[src/rtl/periph_bus_pkg.sv]
// Shared definitions for the peripheral bus load/store initiator:
// funct3 codes, FSM state encoding and access decode helpers.
package periph_bus_pkg;

   localparam int unsigned READ_LATENCY_DEF = 1;
   localparam int unsigned DATA_W           = 32;

   localparam logic [2:0] F3_LB  = 3'd0;
   localparam logic [2:0] F3_LH  = 3'd1;
   localparam logic [2:0] F3_LW  = 3'd2;
   localparam logic [2:0] F3_LBU = 3'd4;
   localparam logic [2:0] F3_LHU = 3'd5;
   localparam logic [2:0] F3_SB  = 3'd0;
   localparam logic [2:0] F3_SH  = 3'd1;
   localparam logic [2:0] F3_SW  = 3'd2;

   typedef enum logic [1:0] {
      ST_IDLE  = 2'd0,
      ST_READ  = 2'd1,
      ST_WRITE = 2'd2,
      ST_RESP  = 2'd3
   } state_e;

   // Loads accept 0,1,2,4,5; stores accept 0,1,2.
   function automatic logic f3_illegal(input logic we, input logic [2:0] f3);
      if (we) return (f3 > 3'd2);
      return (f3 == 3'd3) || (f3 == 3'd6) || (f3 == 3'd7);
   endfunction

   // Access size lives in funct3[1:0]: 0 byte, 1 half, 2 word.
   function automatic logic f3_misaligned(input logic [2:0] f3, input logic [1:0] lane);
      case (f3[1:0])
         2'd1:    return lane[0];
         2'd2:    return (lane != 2'd0);
         default: return 1'b0;
      endcase
   endfunction

endpackage

[src/rtl/periph_bus_master_if.sv]
// Word-addressed peripheral bus: address, write strobe, write data and
// one-cycle registered read data from the responder.
interface periph_bus_if #(
   parameter int unsigned ADDR_W = 32
) ();
   logic [ADDR_W-1:0] bus_addr;
   logic              bus_wr;
   logic [31:0]       bus_wdata;
   logic [31:0]       bus_rdata;

   modport master (output bus_addr, output bus_wr, output bus_wdata, input bus_rdata);
   modport slave  (input bus_addr, input bus_wr, input bus_wdata, output bus_rdata);
endinterface

[src/rtl/periph_bus_master_lsu_align.sv]
// Combinational lane handling: load extract/extend and sub-word store
// merge into a previously read word.
module lsu_align
   import periph_bus_pkg::*;
(
   input  logic [2:0]  funct3,
   input  logic [1:0]  lane,
   input  logic [31:0] rdata,
   input  logic [15:0] wdata,
   output logic [31:0] load_data_c,
   output logic [31:0] merged_c
);

   logic [4:0]  sh;
   logic [15:0] shifted;
   logic [31:0] mask;

   assign sh      = {lane, 3'b000};
   assign shifted = 16'(rdata >> sh);

   always_comb begin
      load_data_c = 32'd0;
      case (funct3)
         F3_LB:   load_data_c = {{24{shifted[7]}}, shifted[7:0]};
         F3_LH:   load_data_c = {{16{shifted[15]}}, shifted[15:0]};
         F3_LW:   load_data_c = rdata;
         F3_LBU:  load_data_c = {24'd0, shifted[7:0]};
         F3_LHU:  load_data_c = {16'd0, shifted[15:0]};
         default: load_data_c = 32'd0;
      endcase
   end

   always_comb begin
      mask     = 32'd0;
      merged_c = rdata;
      case (funct3)
         F3_SB: begin
            mask     = 32'h0000_00FF << sh;
            merged_c = (rdata & ~mask) | (32'(wdata[7:0]) << sh);
         end
         F3_SH: begin
            mask     = 32'h0000_FFFF << sh;
            merged_c = (rdata & ~mask) | (32'(wdata) << sh);
         end
         default: merged_c = rdata;
      endcase
   end

endmodule

[src/rtl/periph_bus_master.sv]
// Single-outstanding load/store initiator for the word-addressed peripheral
// bus, with read-modify-write for byte/halfword stores.
module periph_bus_master
   import periph_bus_pkg::*;
#(
   parameter int unsigned READ_LATENCY = READ_LATENCY_DEF,
   parameter int unsigned ADDR_W       = 32
) (
   input  logic              clk,
   input  logic              rst,
   input  logic              req_valid,
   output logic              req_ready,
   input  logic              req_we,
   input  logic [2:0]        req_funct3,
   input  logic [ADDR_W-1:0] req_addr,
   input  logic [31:0]       req_wdata,
   output logic              rsp_valid,
   output logic [31:0]       rsp_rdata,
   output logic              rsp_err,
   periph_bus_if.master      bus
);

   localparam int unsigned CNT_W = $clog2(READ_LATENCY + 2);

   state_e            state_q, state_d;
   logic [CNT_W-1:0]  cnt_q, cnt_d;
   logic [1:0]        lane_q, lane_d;
   logic [2:0]        f3_q, f3_d;
   logic              we_q, we_d;
   logic [15:0]       wdata_q, wdata_d;
   logic [ADDR_W-1:0] bus_addr_q, bus_addr_d;
   logic              bus_wr_q, bus_wr_d;
   logic [31:0]       bus_wdata_q, bus_wdata_d;
   logic              rsp_valid_q, rsp_valid_d;
   logic [31:0]       rsp_rdata_q, rsp_rdata_d;
   logic              rsp_err_q, rsp_err_d;

   logic              req_bad_c;
   logic [31:0]       load_data_c;
   logic [31:0]       merged_c;

   lsu_align u_align (
      .funct3      (f3_q),
      .lane        (lane_q),
      .rdata       (bus.bus_rdata),
      .wdata       (wdata_q),
      .load_data_c (load_data_c),
      .merged_c    (merged_c)
   );

   assign req_bad_c = f3_illegal(req_we, req_funct3) || f3_misaligned(req_funct3, req_addr[1:0]);
   assign req_ready = rst & (state_q == ST_IDLE);

   always_comb begin
      state_d     = state_q;
      cnt_d       = cnt_q;
      lane_d      = lane_q;
      f3_d        = f3_q;
      we_d        = we_q;
      wdata_d     = wdata_q;
      bus_addr_d  = bus_addr_q;
      bus_wr_d    = 1'b0;
      bus_wdata_d = bus_wdata_q;
      rsp_valid_d = 1'b0;
      rsp_rdata_d = rsp_rdata_q;
      rsp_err_d   = rsp_err_q;

      unique case (state_q)
         ST_IDLE: begin
            if (req_valid) begin
               lane_d     = req_addr[1:0];
               f3_d       = req_funct3;
               we_d       = req_we;
               wdata_d    = req_wdata[15:0];
               bus_addr_d = {2'b00, req_addr[ADDR_W-1:2]};
               if (req_bad_c) begin
                  state_d     = ST_RESP;
                  rsp_valid_d = 1'b1;
                  rsp_err_d   = 1'b1;
                  rsp_rdata_d = 32'd0;
               end else if (req_we && (req_funct3 == F3_SW)) begin
                  state_d     = ST_WRITE;
                  bus_wr_d    = 1'b1;
                  bus_wdata_d = req_wdata;
               end else begin
                  state_d = ST_READ;
                  cnt_d   = '0;
               end
            end
         end
         // Read data is captured on the last edge of the READ window.
         ST_READ: begin
            if (cnt_q == CNT_W'(READ_LATENCY)) begin
               if (we_q) begin
                  state_d     = ST_WRITE;
                  bus_wr_d    = 1'b1;
                  bus_wdata_d = merged_c;
               end else begin
                  state_d     = ST_RESP;
                  rsp_valid_d = 1'b1;
                  rsp_err_d   = 1'b0;
                  rsp_rdata_d = load_data_c;
               end
            end else begin
               cnt_d = CNT_W'(cnt_q + 1'b1);
            end
         end
         ST_WRITE: begin
            state_d     = ST_RESP;
            rsp_valid_d = 1'b1;
            rsp_err_d   = 1'b0;
            rsp_rdata_d = 32'd0;
         end
         ST_RESP: begin
            state_d = ST_IDLE;
         end
         default: state_d = ST_IDLE;
      endcase
   end

   always_ff @(posedge clk) begin
      if (!rst) begin
         state_q     <= ST_IDLE;
         cnt_q       <= '0;
         lane_q      <= 2'd0;
         f3_q        <= 3'd0;
         we_q        <= 1'b0;
         wdata_q     <= 16'd0;
         bus_addr_q  <= '0;
         bus_wr_q    <= 1'b0;
         bus_wdata_q <= 32'd0;
         rsp_valid_q <= 1'b0;
         rsp_rdata_q <= 32'd0;
         rsp_err_q   <= 1'b0;
      end else begin
         state_q     <= state_d;
         cnt_q       <= cnt_d;
         lane_q      <= lane_d;
         f3_q        <= f3_d;
         we_q        <= we_d;
         wdata_q     <= wdata_d;
         bus_addr_q  <= bus_addr_d;
         bus_wr_q    <= bus_wr_d;
         bus_wdata_q <= bus_wdata_d;
         rsp_valid_q <= rsp_valid_d;
         rsp_rdata_q <= rsp_rdata_d;
         rsp_err_q   <= rsp_err_d;
      end
   end

   assign bus.bus_addr  = bus_addr_q;
   assign bus.bus_wr    = bus_wr_q;
   assign bus.bus_wdata = bus_wdata_q;
   assign rsp_valid     = rsp_valid_q;
   assign rsp_rdata     = rsp_rdata_q;
   assign rsp_err       = rsp_err_q;

endmodule

[src/flat_wrapper.sv]
// flat-port wrapper written by rule: the top's interface ports become plain ports
module periph_bus_master_flat import periph_bus_pkg::*;
#(
   parameter int unsigned READ_LATENCY = READ_LATENCY_DEF,
   parameter int unsigned ADDR_W       = 32
)
  (clk, rst, req_valid, req_ready, req_we, req_funct3, req_addr, req_wdata, rsp_valid, rsp_rdata, rsp_err, bus_bus_addr, bus_bus_wr, bus_bus_wdata, bus_bus_rdata);
  periph_bus_if #(.ADDR_W(ADDR_W)) bus_i ();
  input  logic clk;
  input  logic rst;
  input  logic req_valid;
  output logic req_ready;
  input  logic req_we;
  input  logic [2:0] req_funct3;
  input  logic [ADDR_W-1:0] req_addr;
  input  logic [31:0] req_wdata;
  output logic rsp_valid;
  output logic [31:0] rsp_rdata;
  output logic rsp_err;
  output wire logic [$bits(bus_i.bus_addr)-1:0] bus_bus_addr;
  output wire logic [$bits(bus_i.bus_wr)-1:0] bus_bus_wr;
  output wire logic [$bits(bus_i.bus_wdata)-1:0] bus_bus_wdata;
  input wire logic [$bits(bus_i.bus_rdata)-1:0] bus_bus_rdata;
  assign bus_bus_addr = bus_i.bus_addr;
  assign bus_bus_wr = bus_i.bus_wr;
  assign bus_bus_wdata = bus_i.bus_wdata;
  assign bus_i.bus_rdata = bus_bus_rdata;
  periph_bus_master #(.READ_LATENCY(READ_LATENCY), .ADDR_W(ADDR_W)) u_core (.clk(clk), .rst(rst), .req_valid(req_valid), .req_ready(req_ready), .req_we(req_we), .req_funct3(req_funct3), .req_addr(req_addr), .req_wdata(req_wdata), .rsp_valid(rsp_valid), .rsp_rdata(rsp_rdata), .rsp_err(rsp_err), .bus(bus_i));
endmodule
[config.mk]
export PLATFORM = asap7
export DESIGN_NAME = periph_bus_master_flat
export DESIGN_NICKNAME = d
export VERILOG_FILES = /design/src/rtl/periph_bus_pkg.sv /design/src/rtl/periph_bus_master_if.sv /design/src/rtl/periph_bus_master_lsu_align.sv /design/src/rtl/periph_bus_master.sv /design/src/flat_wrapper.sv
export SDC_FILE = /design/constraint.sdc
export NUM_CORES = 1
export LEC_CHECK = 0
export BUFFER_PORTS_ARGS = -buffer_cell BUFx3_ASAP7_75t_R
export CAP_MARGIN = 15
export CELL_PAD_IN_SITES_DETAIL_PLACEMENT = 0
export CELL_PAD_IN_SITES_GLOBAL_PLACEMENT = 1
export CORE_ASPECT_RATIO = 1.4
export CORE_MARGIN = 1
export CORE_UTILIZATION = 41
export CORNER = TC
export DETAILED_ROUTE_END_ITERATION = 16
export PLACE_DENSITY_LB_ADDON = 0.12
export SLEW_MARGIN = 20
export SYNTH_ARGS = -nofsm -noshare
export SYNTH_HDL_FRONTEND = slang
export SYNTH_SLANG_ARGS = --single-unit
export TNS_END_PERCENT = 50
[constraint.sdc]
# times in ps, capacitances in fF
create_clock -name clk -period 395 [get_ports clk]
set_input_delay 0 -clock clk [delete_from_list [all_inputs] [get_ports clk]]
set_output_delay 0 -clock clk [all_outputs]
set_load 5 [all_outputs]
======== Yosys cells after proc, flatten, opt, wreduce, memory -nomap -nowiden ========
Index checks and enable logic that the tools add are counted.
W data, S select, Z words.
word-level totals
  output and inout port bits .............. 100
  word-level logic and storage cells ...... 107
  bits in registers ....................... 123
  bits of input ports ..................... 103
operators by class
  add/sub/neg operators ................... 1
  bitwise operators ....................... 7
  reduce and logical (&&, ||, !) cells .... 14
  shift-type cells ........................ 5
  eq/ne operators ......................... 23
  multiplexer cells ....................... 44
  order comparisons ....................... 1
operators by type and width
  cell                     number
  $mux W32                 9
  $pmux W32 S5             1
  $pmux W32 S2             2
  $pmux W32 S3             1
  $and A32 B32 Y32         2
  $not A32 Y32             2
  $or A32 B32 Y32          2
  $shl A16 B5 Y32          1
  $shl A16 B5 Y32 const A  1
  $shl A8 B5 Y32           1
  $shl A8 B5 Y32 const A   1
  $shr A32 B5 Y16          1
  $mux W1                  17
  $mux W2                  8
  $eq A3 B3 Y1 const B     4
  $ne A2 B2 Y1 const B     6
  $reduce_and A5 Y1        2
  $eq A3 B2 Y1 const B     3
  $pmux W2 S4              1
  $eq A2 B1 Y1 const B     3
  $eq A2 B2 Y1 const B     3
  $ne A2 B1 Y1 const B     3
  $pmux W1 S3              2
  $reduce_and A6 Y1        1
  13 further kinds         18

======== Logic depth before layout (Yosys ltp) ========
Gate-level depths: netlist of the first run.
  depth after elaboration ................. 8
  mapped depth ............................ 9
  depth with buffers taken out ............ 7

======== Hierarchy ========
From an unflattened synthesis of the first run, not the netlist that was laid out.
unflattened totals
  cells, all modules ...................... 883
  area total of the unflattened synthesis .. 112.426 um^2
by module, submodules not included
  module             seq. area each (um^2)  times used  cells each  area each (um^2)
  periph_bus_master  35.867                 1           682         92.044
  lsu_align          0.000                  1           201         20.383

======== Worst setup path after synthesis of the first run ========
OpenSTA, ideal clock, no wires.
  kind .................................... flip-flop to flip-flop
  from .................................... reg u_core.lane_q[1]
  to ...................................... reg u_core.bus_wdata_q[5], in the netlist u_core.bus.bus_wdata[5]
  required time ........................... 375.6 ps
  library setup time ...................... 19.4 ps
  stages on the path, launching flop included .. 9
  path slack .............................. 109.0 ps
  data arrival time ....................... 266.6 ps
  period minus slack after synthesis ...... 286.0 ps
  path buffers ............................ 2
  path through ............................ DFFHQNx1 > BUFx3 > AND2x2 > NAND2x1 > BUFx3 > NAND2x1 > OA211x2 > AO21x1 > OAI22x1
between the ends
  word-level cells in the longest chain between the ends .. 8
  elaborated cells on any way between the ends .. 14
  classes of those cells .................. shift: 4; mux: 4; bitwise: 6
RTL lines
  item                                               RTL line                                                              text
  start, declared                                    periph_bus_master.sv:27                                               logic [1:0] lane_q, lane_d;
  start signal, assigned                             periph_bus_master.sv:138                                              lane_q <= lane_d;
  $shl A16 B5 Y32 or $shl A8 B5 Y32 (tied branches)  periph_bus_master_lsu_align.sv:42, periph_bus_master_lsu_align.sv:38
  $not A32 Y32, on equally long branches             periph_bus_master_lsu_align.sv:43, periph_bus_master_lsu_align.sv:39
  $and A32 B32 Y32, on equally long branches         periph_bus_master_lsu_align.sv:43, periph_bus_master_lsu_align.sv:39
  $or A32 B32 Y32, on equally long branches          periph_bus_master_lsu_align.sv:43, periph_bus_master_lsu_align.sv:39
  $pmux W32 S2 *                                     periph_bus_master_lsu_align.sv:36                                     case (funct3)
  $mux W32 *                                         periph_bus_master.sv:94                                               if (we_q) begin
  $mux W32 *                                         periph_bus_master.sv:93                                               if (cnt_q == CNT_W'(READ_LATENCY)) begin
  $pmux W32 S2 *                                     periph_bus_master.sv:68                                               unique case (state_q)
  end signal, assigned                               periph_bus_master.sv:144                                              bus_wdata_q <= bus_wdata_d;
  end, declared                                      periph_bus_master.sv:33                                               logic [31:0] bus_wdata_q, bus_wdata_d;
Every way passes the cells marked *; elsewhere a longest branch is shown, timed or not. The select of a mux whose other input is x is not followed.
A chain may end at the register's enable or synchronous reset.

======== Worst setup path after layout of the first run ========
  from .................................... reg u_core.lane_q[1]
  to ...................................... reg u_core.rsp_rdata_q[31], in the netlist u_core.rsp_rdata[31]
between the ends
  word-level cells in the longest chain between the ends .. 5
RTL lines
  item                  RTL line                           text
  $shr A32 B5 Y16       periph_bus_master_lsu_align.sv:19  assign shifted = 16'(rdata >> sh);
  $pmux W32 S5          periph_bus_master_lsu_align.sv:23  case (funct3)
  $mux W32              periph_bus_master.sv:94
  $mux W32              periph_bus_master.sv:93
  $pmux W32 S3          periph_bus_master.sv:68
  end signal, assigned  periph_bus_master.sv:146           rsp_rdata_q <= rsp_rdata_d;
  end, declared         periph_bus_master.sv:35            logic [31:0] rsp_rdata_q, rsp_rdata_d;
Every way passes these cells. The select of a mux whose other input is x is not followed.

==> impl_metrics.toml, run 1 <==
[final_layout]
postLayoutCoreUtil = 0.632
syn_to_final_growth_pct = 51.6
stdcell_count = 1462
layout_commonest_cell = "BUFx2"
n_antenna_cell = 0
drive_gt1_frac = 0.554
final_cell_mix = "BUFx2 (372), BUFx3 (215), AO21x1 (137)"
final_nets = 1420

[detailed_routing]
dr_total_vias = 10100
highest_layer = "M5"
viasPerCell = 6.93
drcViolationCount = 0
ant_nets = 0
wl_m4_um = 276
wl_m2_mm = 1.05
wl_per_cell_um = 2.20
drt-total-wl_mm = 3.22
drtIter0Drc = 278
drt-pass1-iter-count = 4
wl_m3_mm = 1.77

[floorplanning]
die_area_um2 = 299
ios = 203
core_um2 = 229
row_count = 66
fp.dieH_um = 20.1
initial_core_util = 0.417
dieWidth_um = 14.9

[sta]
max_freq_mhz = 2610
tightestPinTransition_ps = 131
finalCritPeriodShare = 0.971
final.setup.tns_ps = 0
slew_viol_final = 0
max_slew_margin = 0.591
min_period_ps = 383
finalHoldViolations = 0
fin_skew_ps = 5.29
rsz0062_at_grt = "false"
setup_violations = 0

[grt]
grt_pass1_vias = 8858
grt_usage = 0.121
overflow = 0
grt_pass1_wl_mm = 4.61
grt_max_degree = 56

[placement]
dp_hpwl_mm = 2.12
portBuffers = 200
place_congestion = 0.570
dp.cells = 1061

[critical_path]
path_class = "register to register"
r2r_end = "u_core.rsp_rdata[31]"
arrival_ps = 461
r2r_cells = 7
cp-end-kind = "register"
crit_required_ps = 472
reg2reg_slack_ps = 12
start_kind = "register"
path_max_fanout = 29
cpMaxStageDelayCell = "DFFHQNx1"
reg2reg_from = "u_core.lane_q[1]"
worst-path-buf-inv = 2
critical-path-max-stage-delay_ps = 89
cp_top_family = "compound AO/OA/AOI/OAI gates"
crit_chain = "INVx2 > AO21x1 > AO32x1 > OR2x6 > AO21x1 > BUFx2 > AO32x1"

[synthesis]
synth_fa_ha_area_frac = 0
ys.flop_type = "DFFHQNx1"
async_reset_ff_frac = 0
synth_comb_area_leader = "compound AO/OA/AOI/OAI gates"
synth_warnings = 1
syn_area_um2 = 95.4
syn_area_per_cell_um2 = 0.121
ys_ff_latch = 123
yosys.cell_types.count = 32
yosys.area_share.xor_xnor = 0
synth_simple_gate_area_share = 0.119
synth-seq-area-share = 0.376
synth_cells = 787
synth_compound_area_frac = 0.385

[power]
p_per_area_nw_per_um2 = 9250
pwr-share-seq = 0.328
vdd_drop_max_mv = 3.22
power.share.combinational = 0.356
power_frac_clock = 0.316
swShare = 0.304
finalPower_mw = 1.34
power.switching_mw = 0.407
p_leak_nw = 138
internal-power_mw = 0.930

[clock_network]
insertion_delay_ps = 85
postCtsSetupRepairBufs = 0
clk_pin_slew_ps = 14
cts_buffers = 17
ctsRootBufferMaster = "BUFx4"
cts_resized = 0
clock_sinks = 123
clockBufferDepth = 2
htree_levels = 4
tritoncts = "built"

[worst_hold_path]
hold_start = "bus_bus_rdata[11]"
hold_depth = 5
hold_path.class = "input pin to register"
min_to = "u_core.rsp_rdata[11]"

[status]
status = "completed"

[flow_run]
drv_cap = 0
## worst min-delay path: cells and delay by family
| family | cells | cell delay (ps) |
|---|---|---|
| buffers and inverters | 3 | 57 |
| AO/OA/AOI/OAI | 2 | 44 |
## repair_timing
| item | in CTS | in global routing |
|---|---|---|
| hold buffers | 219 | 150 |
| endpoints found under the setup margin | 0 | 0 |
| endpoints found under the hold margin | 120 | 100 |
## registers in the layout, summed over array words and instances (netlist names)
name                  count
u_core.bus.bus_addr      30
u_core.bus.bus_wdata     32
u_core.bus.bus_wr         1
u_core.cnt_q              2
u_core.f3_q               3
u_core.lane_q             2
u_core.rsp_err            1
u_core.rsp_rdata         32
u_core.rsp_valid          1
u_core.state_q            2
u_core.wdata_q           16
u_core.we_q               1
## power groups by stage
| stage | registers, mW | clock network (mW) | logic, mW |
|---|---|---|---|
| after floorplan | 0.442 | 0 | 0.306 |
| after global placement | 0.450 | 0 | 0.375 |
| after detailed placement | 0.450 | 0 | 0.378 |
| after CTS | 0.439 | 0.424 | 0.433 |
| after global routing | 0.440 | 0.435 | 0.493 |
| final | 0.439 | 0.422 | 0.476 |
## worst max path at each step
stage / from / endpoint / slack, ps / depth (start not counted)
after floorplan: u_core.lane_q[1] / u_core.bus.bus_wdata[5] / 109 / 8
after global placement: u_core.lane_q[1] / u_core.rsp_rdata[28] / 53 / 6
after detailed placement: u_core.lane_q[1] / u_core.rsp_rdata[27] / 42 / 6
after CTS: u_core.lane_q[1] / u_core.rsp_rdata[31] / 21 / 7
after global routing: u_core.lane_q[1] / u_core.rsp_rdata[31] / 2 / 7
final: u_core.lane_q[1] / u_core.rsp_rdata[31] / 12 / 7
## Yosys cell counts (all sizes together), types with 2 or more instances
| cell type | instances | area share |
|---|---|---|
| OR2 | 7 | 0.0073 |
| OR4 | 3 | 0.0032 |
| AO221 | 32 | 0.049 |
| OAI22 | 13 | 0.020 |
| OA22 | 2 | 0.0031 |
| INV | 125 | 0.058 |
| AND2 | 36 | 0.033 |
| NOR2 | 7 | 0.0064 |
| OA21 | 6 | 0.0064 |
| AND3 | 31 | 0.028 |
| OAI21 | 11 | 0.013 |
| AO32 | 64 | 0.078 |
| BUF | 74 | 0.061 |
| OA211 | 66 | 0.081 |
| NAND2 | 31 | 0.029 |
| DFFHQN | 123 | 0.38 |
| AO21 | 137 | 0.13 |
| OR3 | 10 | 0.0092 |
| AO22 | 3 | 0.0041 |
## final cells by class
type,count,area [µm²]
Fill cell,1250,84.4
Multi-Input combinational cell,464,48.1
Sequential cell,123,35.9
Clock inverter,2,0.146
Inverter,125,5.53
Clock buffer,30,5.34
Timing Repair Buffer,584,45.7
Tie cell,2,0.0875
Tap cell,132,3.85
## kinds of logic (layout without fill, tap and decap cells)
family | Yosys count | count (layout)
compound gates | 337 | 337
other cells | 1 | 2
simple gates | 127 | 127
flops | 123 | 123
buf+inv | 199 | 741
## routing by layer
| layer | global-route usage | vias to the layer above |
|---|---|---|
| M1 | - | 3898 |
| M2 | 0.237 | 5343 |
| M3 | 0.275 | 759 |
| M4 | 0.0355 | 136 |
| M5 | 0.0355 | 0 |
| M6 | 0 | 0 |
| M7 | 0 | - |
## per-stage QoR
stage	hold slack, ps	cell area, µm²	worst slack, ps
6_report	2.88	145	11.5
3_5_place_dp	34.5	112	41.9
4_1_cts	-44.2	134	20.7
2_1_floorplan	19.4	95.5	109
5_1_grt	-1.02	145	2.42
3_3_place_gp	34.3	112	52.5
Power figures use the tool's default switching activity.
==> run 2: changes to the inputs <==
--- a/config.mk
+++ b/config.mk
@@ -17,3 +17,2 @@
 export PLACE_DENSITY_LB_ADDON = 0.12
-export SLEW_MARGIN = 20
 export SYNTH_ARGS = -nofsm -noshare
==> constraint.sdc (replaced) <==
# times in ps, capacitances in fF
create_clock -name clk -period 395 [get_ports clk]
set_input_delay 19.75 -clock clk [delete_from_list [all_inputs] [get_ports clk]]
set_output_delay 19.75 -clock clk [all_outputs]
set_load 5 [all_outputs]
==> run 2 against run 1 <==
Sequential power hardly changed. Via count fell by 5.9%. Critical path depth down 1. Core utilization is 3.8 points lower. Highest routed layer unchanged. Global-route usage is essentially flat. Design area shrank 5.9%. First-iteration DRC count down 9.0%. Critical endpoint is now u_core.rsp_rdata[27]. Sequential share of layout area grew 1.6 points. Die area stayed put.
==> impl_metrics.toml, run 2 (same netlist as run 1, synthesis figures left out) <==
[status]
status = "completed"

[power]
vdd_drop_max_mv = 3.18
p_per_area_nw_per_um2 = 9500
p_leak_nw = 129
finalPower_mw = 1.29

[clock_network]
htree_levels = 4
clockBufferDepth = 2
cts_buffers = 17
insertion_delay_ps = 85
ctsRootBufferMaster = "BUFx4"
clock_sinks = 123
tritoncts = "built"
clk_pin_slew_ps = 14

[sta]
slew_viol_final = 0
max_slew_margin = 0.584
fin_skew_ps = 5.32
finalCritPeriodShare = 0.927
max_freq_mhz = 2730
min_period_ps = 366
tightestPinTransition_ps = 133
rsz0062_at_grt = "false"
final.setup.tns_ps = 0
finalHoldViolations = 0
setup_violations = 0

[flow_run]
drv_cap = 0

[detailed_routing]
wl_m3_mm = 1.68
drcViolationCount = 0
wl_per_cell_um = 2.29
drt-pass1-iter-count = 4
ant_nets = 0
wl_m4_um = 236
wl_m2_mm = 1.05
dr_total_vias = 9535
drtIter0Drc = 253
drt-total-wl_mm = 3.07
viasPerCell = 7.09

[critical_path]
crit_required_ps = 473
r2r_end = "u_core.rsp_rdata[27]"
arrival_ps = 444
path_max_fanout = 29
start_kind = "register"
cp_top_family = "compound AO/OA/AOI/OAI gates"
crit_chain = "INVx2 > AO21x1 > AO32x1 > OR2x6 > AO21x1 > AO32x1"
reg2reg_slack_ps = 29
worstSetupStartpoint = "u_core.lane_q[1]"
reg2reg_from = "u_core.lane_q[1]"
r2r_cells = 6
cpMaxStageDelayCell = "DFFHQNx1"
critical-path-max-stage-delay_ps = 90
cp-end-kind = "register"
path_depth = 6
path_class = "register to register"
worst-path-buf-inv = 1

[final_layout]
n_antenna_cell = 0
syn_to_final_growth_pct = 42.6
final_nets = 1302
layout_commonest_cell = "BUFx2"
drive_gt1_frac = 0.511
postLayoutCoreUtil = 0.594
final_cell_mix = "BUFx2 (254), BUFx3 (215), AO21x1 (137)"

[placement]
portBuffers = 200
dp_hpwl_mm = 2.12
place_congestion = 0.570

[floorplanning]
initial_core_util = 0.417
fp.dieH_um = 20.1
dieWidth_um = 14.9
row_count = 66
core_um2 = 229
die_area_um2 = 299
ios = 203

[worst_hold_path]
hold_depth = 4
min_to = "u_core.lane_q[1]"
hold_path.class = "input pin to register"
hold_start = "req_addr[1]"

[grt]
grt_max_degree = 56
overflow = 0
grt_pass1_wl_mm = 4.61
grt_pass1_vias = 8836
grt_usage = 0.122
==> run 2: repair_timing <==
item,in CTS,in global routing
resized for setup,0,0
hold buffers,220,31
hold endpoints to repair,116,26
endpoints found under the setup margin,0,0
setup buffers,0,0
==> run 2: where the power goes <==
group          switching, mW  total (mW)  internal (mW)
Sequential            0.0217       0.439          0.418
Combinational          0.222       0.432          0.210
Clock                  0.152       0.422          0.270
==> run 2: routing by layer <==
layer | GRT usage | part of all wire | up-vias
M2 | 0.237 | 0.34 | 5082
M6 | 0 | 0 | 0
M4 | 0.0343 | 0.077 | 130
M1 | - | - | 3662
M3 | 0.279 | 0.55 | 661
M5 | 0.0339 | 0.035 | 0
M7 | 0 | 0 | -
==> run 2: worst max path at each step <==
stage                              endpoint  slack (ps)
global route           u_core.rsp_rdata[25]          20
finish                 u_core.rsp_rdata[27]          29
detailed placement     u_core.rsp_rdata[27]          42
global placement       u_core.rsp_rdata[28]          53
CTS                    u_core.rsp_rdata[27]          38
floorplan           u_core.bus.bus_wdata[5]         109
==> run 2: cell type report <==
class / count / area [µm²]
fill: 1267 / 93.0
multi-input combinational: 464 / 48.1
timing repair buffer: 466 / 37.1
sequential: 123 / 35.9
inverter: 125 / 5.53
clock buffer: 30 / 5.34
tap: 132 / 3.85
clock inverter: 2 / 0.146
tie: 2 / 0.0875
==> run 2: stage by stage <==
step / setup slack, ps / area (µm²) / std cells / hold WS [ps]
6_report: 28.8 / 136 / 1344 / 3.68
3_3_place_gp: 52.5 / 112 / 1061 / 52.4
4_1_cts: 37.9 / 134 / 1313 / -22.2
3_5_place_dp: 41.9 / 112 / 1061 / 52.6
2_1_floorplan: 109 / 95.5 / 788 / 39.2
5_1_grt: 20.2 / 136 / 1344 / 0.127
==> run 2: worst register-to-register path, stage delays in order (launching register included) <==
cell and delay (ps):
DFFHQNx1 90, INVx2 65, AO21x1 47, AO32x1 57, OR2x6 45, AO21x1 27, AO32x1 30
